**src/rtl/settle_arbiter.sv**
```systemverilog
// Round-robin arbiter that time-shares one combinational datapath between N_REQ
// requesters, waiting SETTLE cycles before sampling the result and returning it tagged.
module settle_arbiter #(
   parameter int N_REQ  = 4,
   parameter int DATA_W = 8,
   parameter int SETTLE = 2,
   parameter int ID_W   = $clog2(N_REQ)
) (
   input  logic                      clk,
   input  logic                      rst_n,
   input  logic [N_REQ-1:0]          req_valid,
   input  logic [N_REQ*DATA_W-1:0]   req_data,
   output logic [N_REQ-1:0]          req_ready,
   output logic [DATA_W-1:0]         dp_in,
   input  logic [DATA_W-1:0]         dp_out,
   output logic                      rsp_valid,
   output logic [ID_W-1:0]           rsp_id,
   output logic [DATA_W-1:0]         rsp_data,
   input  logic                      rsp_ready,
   output logic                      busy
);

   localparam int CNT_W = (SETTLE > 1) ? $clog2(SETTLE) : 1;

   typedef enum logic [1:0] {
      S_IDLE,
      S_SETTLE,
      S_RESP
   } state_e;

   state_e              state_q;
   logic [ID_W-1:0]     ptr_q;
   logic [ID_W-1:0]     ptr_d;
   logic [CNT_W-1:0]    cnt_q;
   logic [DATA_W-1:0]   dp_in_q;
   logic                rsp_valid_q;
   logic [ID_W-1:0]     rsp_id_q;
   logic [DATA_W-1:0]   rsp_data_q;
   logic                busy_q;

   logic [ID_W-1:0]     grant_idx;
   logic                grant_vld;
   logic                accept;

   // Search upward from ptr_q, wrapping, for the first valid requester.
   always_comb begin : grant_search
      int idx;
      // NOTE: every combinational output gets a default first so no path infers a latch.
      idx       = 0;
      grant_vld = 1'b0;
      grant_idx = '0;
      for (int k = 0; k < N_REQ; k++) begin
         idx = int'(ptr_q) + k;
         if (idx >= N_REQ) idx = idx - N_REQ;
         if (!grant_vld && req_valid[idx]) begin
            grant_vld = 1'b1;
            grant_idx = ID_W'(idx);
         end
      end
   end

   assign ptr_d  = (grant_idx == ID_W'(N_REQ - 1)) ? '0 : grant_idx + ID_W'(1);
   assign accept = (state_q == S_IDLE) && grant_vld;

   // Gated by rst_n so no requester sees a grant while the block is held in reset.
   always_comb begin
      req_ready = '0;
      if (rst_n && accept) req_ready[grant_idx] = 1'b1;
   end

   // NOTE: sequential state uses non-blocking assignments only, so every register samples pre-edge values.
   always_ff @(posedge clk or negedge rst_n) begin
      if (!rst_n) begin
         state_q     <= S_IDLE;
         ptr_q       <= '0;
         cnt_q       <= '0;
         dp_in_q     <= '0;
         rsp_valid_q <= 1'b0;
         rsp_id_q    <= '0;
         rsp_data_q  <= '0;
         busy_q      <= 1'b0;
      end else begin
         case (state_q)
            S_IDLE: begin
               if (accept) begin
                  dp_in_q  <= req_data[int'(grant_idx)*DATA_W +: DATA_W];
                  rsp_id_q <= grant_idx;
                  ptr_q    <= ptr_d;
                  cnt_q    <= CNT_W'(SETTLE - 1);
                  busy_q   <= 1'b1;
                  state_q  <= S_SETTLE;
               end
            end
            S_SETTLE: begin
               if (cnt_q != '0) begin
                  cnt_q <= cnt_q - CNT_W'(1);
               end else begin
                  rsp_data_q  <= dp_out;
                  rsp_valid_q <= 1'b1;
                  state_q     <= S_RESP;
               end
            end
            S_RESP: begin
               if (rsp_ready) begin
                  rsp_valid_q <= 1'b0;
                  busy_q      <= 1'b0;
                  state_q     <= S_IDLE;
               end
            end
            default: begin
               rsp_valid_q <= 1'b0;
               busy_q      <= 1'b0;
               state_q     <= S_IDLE;
            end
         endcase
      end
   end

   assign dp_in     = dp_in_q;
   assign rsp_valid = rsp_valid_q;
   assign rsp_id    = rsp_id_q;
   assign rsp_data  = rsp_data_q;
   assign busy      = busy_q;

endmodule

```
**config.mk**
```make
export PLATFORM = ihp-sg13g2
export DESIGN_NAME = settle_arbiter
export DESIGN_NICKNAME = d
export VERILOG_FILES = /design/src/rtl/settle_arbiter.sv
export SDC_FILE = /design/constraint.sdc
export NUM_CORES = 1
export LEC_CHECK = 0
export BUFFER_PORTS_ARGS = -buffer_cell sg13g2_buf_1
export CAP_MARGIN = 40
export CORE_MARGIN = 25
export CORE_UTILIZATION = 35
export DETAILED_ROUTE_END_ITERATION = 10
export PLACE_DENSITY = 0.67
export SETUP_SLACK_MARGIN = 0.1
export SLEW_MARGIN = 0
export SYNTH_ARGS = -nofsm -noshare
export SYNTH_HDL_FRONTEND = slang
export SYNTH_SLANG_ARGS = --single-unit
```
**constraint.sdc**
```tcl
create_clock -name clk -period 1.47 [get_ports clk]
set_clock_uncertainty 0.05 [all_clocks]
set_input_delay 0.147 -clock clk [delete_from_list [all_inputs] [get_ports clk]]
set_output_delay 0.147 -clock clk [all_outputs]
set_load 0.005 [all_outputs]
```
==> results.ini, run 1 <==
[status]
status = finished, final reports clean

[placement]
post_dp_cell_area_mm2 = 0.00318
hpwl_um = 4990
gp_congestion = 0.543
numPortBuffers = 70

[drt]
metal4RoutedLength_um = 66
antenna_left = 0
metal2_length_um = 3070
wire_per_inst_um = 24.9
route.detailed.drc = 0
wl_metal3_um = 3010
num_vias = 1278
wl_um = 6150
viasPerCell = 5.17
drt_iter0_markers = 42
drt-pass1-iter-count = 4

[worst_setup_path]
crit_path_start = ptr_q[1]$_DFFE_PN0P_
timing.rr.start = ptr_q[1]$_DFFE_PN0P_
cp_max_fo = 7
arrival_ns = 1.10
end_kind = output port
start_kind = flip-flop
required_ns = 1.27
worstSetupPathType = flip-flop to output port

[cells_and_area]
diodes = 0
stdcell_area_mm2 = 0.00333
area_delta_synth_final_pct = 27.1
fin_nets = 293
drive_gt1_share_pct = 10.5

[floorplan]
die_w_um = 137
start_util_pct = 36.7
tap_cells = 0
chipHeight_um = 137
rows = 22
core-area_mm2 = 0.00715
io_pins = 71
die_area_mm2 = 0.0186

[clock_tree]
htree_num_levels = 2
clock_latency_ns = 0.20
cts-buffers-inserted = 5
cts_tree = built
cts_root_buffer = buf_4
cts.sinks = 25
clk_pin_slew_ns = 0.05
holdBufCountCts = 0
cts_max_path_buffers = 2

[sta]
period_share_pct = 88.4
slew_viol_final = 0
worst-slew-pin-transition_ns = 0.368
setup_viol = 0
hold_violations = 0
relSlewSlack_pct = 85.3
drv_fanout = 0
fmax_ghz = 0.769
whs_ns = 0.0885
rsz0062_at_grt = yes
tns_ns = 0
period_minus_slack_ns = 1.30

[min_path]
hold_class = input port to flip-flop
hp-start = dp_out[7]

[grt]
first_global_vias = 1420
grt_pass1_wl_um = 8820
antenna_found_initial = 0
overflow = 0
grt_max_degree = 9
grt_use_total_pct = 4.44

[logic_synthesis]
post_synth_num_cell_types = 25
synth_area_mm2 = 0.00262
avgSynthCellArea_um2 = 16.6
yosys_warnings = 1
synth_top_area_share_pct = 46.7
synth_area_leaders = dfrbpq_1 (47%), mux2_1 (17%), inv_1 (7.3%)
ys_seq_elements = 25
synth_sequential_area_ratio_pct = 46.7
synth_flop_cell = dfrbpq_1
synth_nets = 205
synthCells = 158
synth_top_cell_by_area = dfrbpq_1

[power_and_ir_drop]
p_leak_nw = 255
irDropWorstVdd_v = 0.00382
power.density_mw_per_mm2 = 858

[flow_run]
drv_cap = 0

## area by class of cell
class	count	area, um^2
clock buffers	5	72.6
inverters	35	191
fillers	435	3810
repair buffers	85	659
clock inverters	3	16.3
multi-input cells	94	1160
flip-flops and latches	25	1230
## through the flow
stage	power, mW	setup slack, ns	utilization, %	instances
floorplan	2.18	0.381	-	158
global placement	2.54	0.111	44.5	234
detailed placement	2.56	0.0951	44.5	234
CTS	2.86	0.104	46.1	244
global route	3.05	0.0470	46.6	247
finish	2.86	0.170	46.6	247
## final timing paths
kind	end	slack [ns]	depth (start not counted)
min in group asynchronous	rsp_valid$_DFFE_PN0P_	0.20	1
setup reg to reg	dp_in[3]$_DFFE_PN0P_	0.17	7
max in group asynchronous	dp_in[1]$_DFFE_PN0P_	0.74	3
setup / recovery	req_ready[1]	0.17	7
hold / removal	rsp_data[7]$_DFFE_PN0P_	0.09	2
hold reg to reg	busy$_DFFE_PN0P_	0.25	2
## cells in the mapped netlist (2+ instances only)
| cell type | number |
|---|---|
| a21o_1 | 3 |
| a21oi_1 | 7 |
| a221oi_1 | 10 |
| and2_1 | 4 |
| buf_4 | 4 |
| dfrbpq_1 | 25 |
| inv_1 | 35 |
| mux2_1 | 24 |
| nand2_1 | 5 |
| nor2_1 | 19 |
| nor2b_1 | 5 |
| nor3_1 | 2 |
| nor3_2 | 2 |
| o21ai_1 | 2 |
## where the power goes
| group | internal (mW) | switching (mW) | total, mW |
|---|---|---|---|
| registers | 1.38 | 0.125 | 1.51 |
| logic | 0.566 | 0.497 | 1.06 |
| clock network | 0.132 | 0.155 | 0.287 |
## cell families after synthesis
logic type             count (synthesis)  share of synthesized area (%)
AND/OR/NAND/NOR                       45                           15.3
buffers and inverters                 39                           9.49
multiplexers                          25                           17.4
flip-flops                            25                           46.7
AO/OA/AOI/OAI                         23                           10.5
XOR/XNOR                               1                          0.554
## state kept, by name (all words and copies together), names as in the netlist
name / count
cnt_q: 1
state_q: 2
dp_in: 8
rsp_valid: 1
rsp_id: 2
busy: 1
rsp_data: 8
ptr_q: 2
## per-layer routing
layer | track usage (%) | part of all wire (%) | vias to the layer above
Metal1 | - | - | 718
Metal2 | 10.3 | 50 | 549
Metal3 | 7.72 | 49 | 11
Metal4 | 0 | 1.1 | 0
Metal5 | 0 | 0 | -
## placed cells by master, fill, tap and decap left out, types with 4 or more instances in the layout
master	synthesis	routed
buf_4	4	5
a21oi_1	7	6
mux2_1	24	24
nor2_1	19	19
nand2_1	5	5
buf_1	0	78
buf_2	0	5
nor2b_1	5	4
inv_1	35	38
dfrbpq_1	25	23
a221oi_1	10	10
## worst max-delay path, cell delays in order, from the launching register on
cell and delay, ns:
dfrbpq_2 0.23, and2_2 0.13, nor3_2 0.04, nor3_2 0.12
buf_8 0.11, nand3_1 0.11, nor2b_1 0.08, buf_2 0.09
## what timing repair did
item	in CTS	in global routing
setup endpoints to repair	5	10
resized for setup	2	7
setup buffers	2	3
pin swaps	2	2
No activity file was read; power rests on OpenSTA's default activity.
==> run 2: changes to the inputs <==
Settings changed: PLACE_DENSITY 0.67 to 0.7.
Clock period 1.47 ns to 1.18 ns, I/O delays scaled along.
==> results.ini, run 2 (synthesis gave the netlist of run 1 again) <==
[drt]
viasPerCell = 5.16
wl_um = 6370
drt-pass1-iter-count = 4
route.detailed.drc = 0
drt_iter0_markers = 67
num_vias = 1358
wire_per_inst_um = 24.2
antenna_left = 0

[clock_tree]
cts_root_buffer = buf_4
clock_latency_ns = 0.19
cts_max_path_buffers = 2
clk_pin_slew_ns = 0.05
cts_tree = built
cts-buffers-inserted = 5
cts.sinks = 25
htree_num_levels = 2

[sta]
period_share_pct = 110
relSlewSlack_pct = 87.1
hold_violations = 0
worst-slew-pin-transition_ns = 0.324
rsz0062_at_grt = yes
finalWorstSetupSlack_ns = -0.117
slew_viol_final = 0
fmax_ghz = 0.771
period_minus_slack_ns = 1.30
drv_fanout = 0
whs_ns = 0.0707
setup_viol = 12

[power_and_ir_drop]
irDropWorstVdd_v = 0.00947
switching_power_mw = 0.998
p_int_mw = 2.75
p_leak_nw = 245
total_power_mw = 3.75
p_sw_share_pct = 26.6
p_comb_share_pct = 40.4
power.density_mw_per_mm2 = 1060
p_seq_share_pct = 50.4
clkPwrFrac_pct = 9.2

[min_path]
hold_class = input port to flip-flop
hp-start = dp_out[5]
min_to = rsp_data[5]$_DFFE_PN0P_
holdPathStages = 2

[grt]
grt_pass1_wl_um = 9400
overflow = 0
antenna_found_initial = 0
grt_use_total_pct = 4.60
grt_max_degree = 9
first_global_vias = 1452

[placement]
place_ws_ns = -0.0243
numPortBuffers = 70
post_dp_cell_area_mm2 = 0.00325
gp_congestion = 0.542
hpwl_um = 5230

[worst_setup_path]
r2r_end = dp_in[7]$_DFFE_PN0P_
path_delay_family = simple AND/OR/NAND/NOR gates
end_kind = output port
cp_max_fo = 7
r2r_cells = 8
cp_slowest_cell = dfrbpq_2
timing.rr.start = ptr_q[1]$_DFFE_PN0P_
start_kind = flip-flop
crit_path_max_incr_delay_ns = 0.23
cp_cell_sequence = inv_1 -> and2_2 -> nor3_2 -> buf_8 -> nand3_1 -> buf_1 -> nor2_2 -> buf_2
path_buf_inv = 4
worstSetupPathType = flip-flop to output port
arrival_ns = 1.13
r2r_setup_slack_ns = -0.08
required_ns = 1.01

[floorplan]
rows = 22
die_area_mm2 = 0.0186
core-area_mm2 = 0.00715
tap_cells = 0
start_util_pct = 36.7
io_pins = 71
die_w_um = 137
chipHeight_um = 137

[cells_and_area]
area_delta_synth_final_pct = 35.0
drive_gt1_share_pct = 12.9
stdcell_area_mm2 = 0.00354
diodes = 0
layout_commonest_cell = buf_1
fin_nets = 309
mostFrequentLayoutCells = buf_1 (88), inv_1 (38), mux2_1 (24)

[flow_run]
drv_cap = 0

[status]
failed_checks = setup timing
status = complete, but fails checks

==> run 2: cell types whose count changed in the layout (fill, tap and decap cells not counted), sizes merged <==
cell | previous run | this run
buf | 90 | 106
==> run 2: power by group through the flow <==
stage          combinational [mW]  sequential [mW]  clock [mW]
2_1_floorplan               0.872             1.89           0
3_3_place_gp                 1.33             1.90           0
3_5_place_dp                 1.35             1.91           0
4_1_cts                      1.49             1.89       0.353
5_1_grt                      1.69             1.93       0.381
6_report                     1.52             1.89       0.345
==> run 2: what timing repair did <==
item / 4_1_cts / 5_1_grt
setup buffers: 10 / 5
setup endpoints to repair: 14 / 15
hold buffers: 0 / 0
pin swaps: 8 / 9
resized for setup: 11 / 4
==> run 2: layer usage <==
layer	up-vias	global-route usage [%]	routed length [um]
Metal5	-	0	0
Metal4	0	0	38
Metal3	14	7.65	3010
Metal1	754	-	-
Metal2	590	11.1	3320
==> run 2: layout make-up <==
| class | instances | area [um^2] |
|---|---|---|
| clock buffer | 5 | 72.6 |
| timing repair buffer | 101 | 858 |
| clock inverter | 3 | 16.3 |
| fill | 420 | 3610 |
| inverter | 35 | 191 |
| sequential | 25 | 1230 |
| multi-input combinational | 94 | 1170 |
==> run 2: worst max path at each step <==
stage / startpoint / to / slack [ns] / cells past startpoint
after floorplan: ptr_q[1]$_DFFE_PN0P_ / dp_in[2]$_DFFE_PN0P_ / 0.10 / 6
after global placement: req_valid[1] / dp_in[4]$_DFFE_PN0P_ / -0.003 / 8
after CTS: ptr_q[1]$_DFFE_PN0P_ / req_ready[1] / -0.1 / 7
after global routing: ptr_q[1]$_DFFE_PN0P_ / req_ready[3] / -0.19 / 8
final: ptr_q[1]$_DFFE_PN0P_ / req_ready[3] / -0.12 / 8
after detailed placement: req_valid[1] / dp_in[3]$_DFFE_PN0P_ / -0.02 / 8
==> run 2: metrics by stage <==
stage          instances  utilization (%)  setup TNS (ns)
2_1_floorplan        158                -               0
3_3_place_gp         240             45.5        -0.00475
3_5_place_dp         240             45.5         -0.0423
4_1_cts              258             48.7          -0.770
5_1_grt              263             49.5           -1.67
6_report             263             49.5          -0.651
==> run 3: changes to the inputs <==
Settings changed: MAX_ROUTING_LAYER from default to Metal4.
==> results.ini, run 3 (synthesis gave the netlist of run 1 again) <==
[sta]
rsz0062_at_grt = yes
drv_fanout = 0
period_minus_slack_ns = 1.29
worst-slew-pin-transition_ns = 0.336
tns_ns = -0.669
period_share_pct = 110
setup_viol = 12
hold_violations = 0
relSlewSlack_pct = 86.6
fmax_ghz = 0.773
finalWorstSetupSlack_ns = -0.114
slew_viol_final = 0

[cells_and_area]
fin_nets = 309
drive_gt1_share_pct = 12.9
fin_cells = 263
multi_input_area_mm2 = 0.00117
ff_latch_area_mm2 = 0.00123
fill_cells = 420
mostFrequentLayoutCells = buf_1 (88), inv_1 (38), mux2_1 (24)
stdcell_area_mm2 = 0.00354
layout_commonest_cell = buf_1
area_delta_synth_final_pct = 35.0
diodes = 0

[flow_run]
drv_cap = 0

[worst_setup_path]
worstSetupPathType = flip-flop to output port
cp_max_fo = 7
arrival_ns = 1.13
required_ns = 1.01
end_kind = output port
timing.rr.start = ptr_q[1]$_DFFE_PN0P_
start_kind = flip-flop
crit_path_start = ptr_q[1]$_DFFE_PN0P_

[grt]
grt_pass1_wl_um = 9390
grt.metal2_usage_pct = 11.1
grt_use_total_pct = 6.37
antenna_found_initial = 0
first_global_vias = 1470
grt_max_degree = 9
grt.metal4_usage_pct = 0
gr-max-usage-layer = Metal2
grt_util_metal3_pct = 7.63
overflow = 0

[floorplan]
core-area_mm2 = 0.00715
chipHeight_um = 137
io_pins = 71
die_w_um = 137
tap_cells = 0
start_util_pct = 36.7
rows = 22
die_area_mm2 = 0.0186

[power_and_ir_drop]
irDropWorstVdd_v = 0.00943
p_leak_nw = 245
total_power_mw = 3.76
power.density_mw_per_mm2 = 1060

[clock_tree]
cts-buffers-inserted = 5
clock_latency_ns = 0.19
htree_num_levels = 2
cts_root_buffer = buf_4
holdBufCountCts = 0
cts_max_path_buffers = 2
clk_pin_slew_ns = 0.05
cts_tree = built
cts.sinks = 25

[status]
failed_checks = setup timing
status = complete, but fails checks

[drt]
num_vias = 1361
wl_metal3_um = 2990
route.detailed.drc = 0
metal2_length_um = 3410
viasPerCell = 5.17
wire_per_inst_um = 24.4
drt_iter0_markers = 82
metal4RoutedLength_um = 5
wl_um = 6410
antenna_left = 0
drt-pass1-iter-count = 4

[placement]
dp_cells = 240
place_ws_ns = -0.0243
gp_congestion = 0.674
numPortBuffers = 70
hpwl_um = 5230
post_dp_cell_area_mm2 = 0.00325

[min_path]
hp-start = dp_out[5]
hold_class = input port to flip-flop

run 3: cell counts in the layout (fill, tap and decap cells not counted):
No cell type changed its count.
run 3: area by class of cell:
| class | instances | share of cell area [%] |
|---|---|---|
| clock buffers | 5 | 2.05 |
| clock inverters | 3 | 0.462 |
| inverters | 35 | 5.38 |
| multi-input cells | 94 | 33.1 |
| flip-flops and latches | 25 | 34.7 |
| repair buffers | 101 | 24.3 |
run 3: final timing paths:
check / cells past startpoint / end / slack [ns]
max in group asynchronous: 2 / rsp_id[0]$_DFFE_PN0P_ / 0.61
worst max-delay path: 8 / req_ready[3] / -0.11
worst max register to register: 8 / dp_in[7]$_DFFE_PN0P_ / -0.07
worst min register to register: 2 / dp_in[3]$_DFFE_PN0P_ / 0.26
worst min-delay path: 2 / rsp_data[5]$_DFFE_PN0P_ / 0.07
min in group asynchronous: 1 / busy$_DFFE_PN0P_ / 0.20
run 3: layer usage:
metal	share of wire, %	vias up
Metal1	-	754
Metal2	53	603
Metal3	47	4
Metal4	0.078	0
Metal5	0	-
run 3: through the flow:
step                hold WS (ns)  utilization [%]
floorplan                  0.165                -
global placement           0.244             45.5
detailed placement         0.245             45.5
CTS                       0.0678             48.7
global route              0.0675             49.5
finish                    0.0705             49.5
run 3: worst max-delay path, cell delays in order, from the launching register on:
cell and delay (ns):
dfrbpq_2 0.23, inv_1 0.06, and2_2 0.09, nor3_2 0.11, buf_8 0.10, nand3_1 0.09, buf_1 0.10, nor2_2 0.06
buf_2 0.08
run 3: what timing repair did:
action | in CTS | in global routing
endpoints found under the setup margin | 14 | 15
pin swaps | 8 | 9
setup buffers | 10 | 5
gates resized for setup | 11 | 4
gates cloned | 0 | 0
run 3: report_power, final:
part | switching, mW | internal (mW)
combinational | 0.653 | 0.864
clock | 0.180 | 0.164
sequential | 0.168 | 1.73
total | 1.00 | 2.75
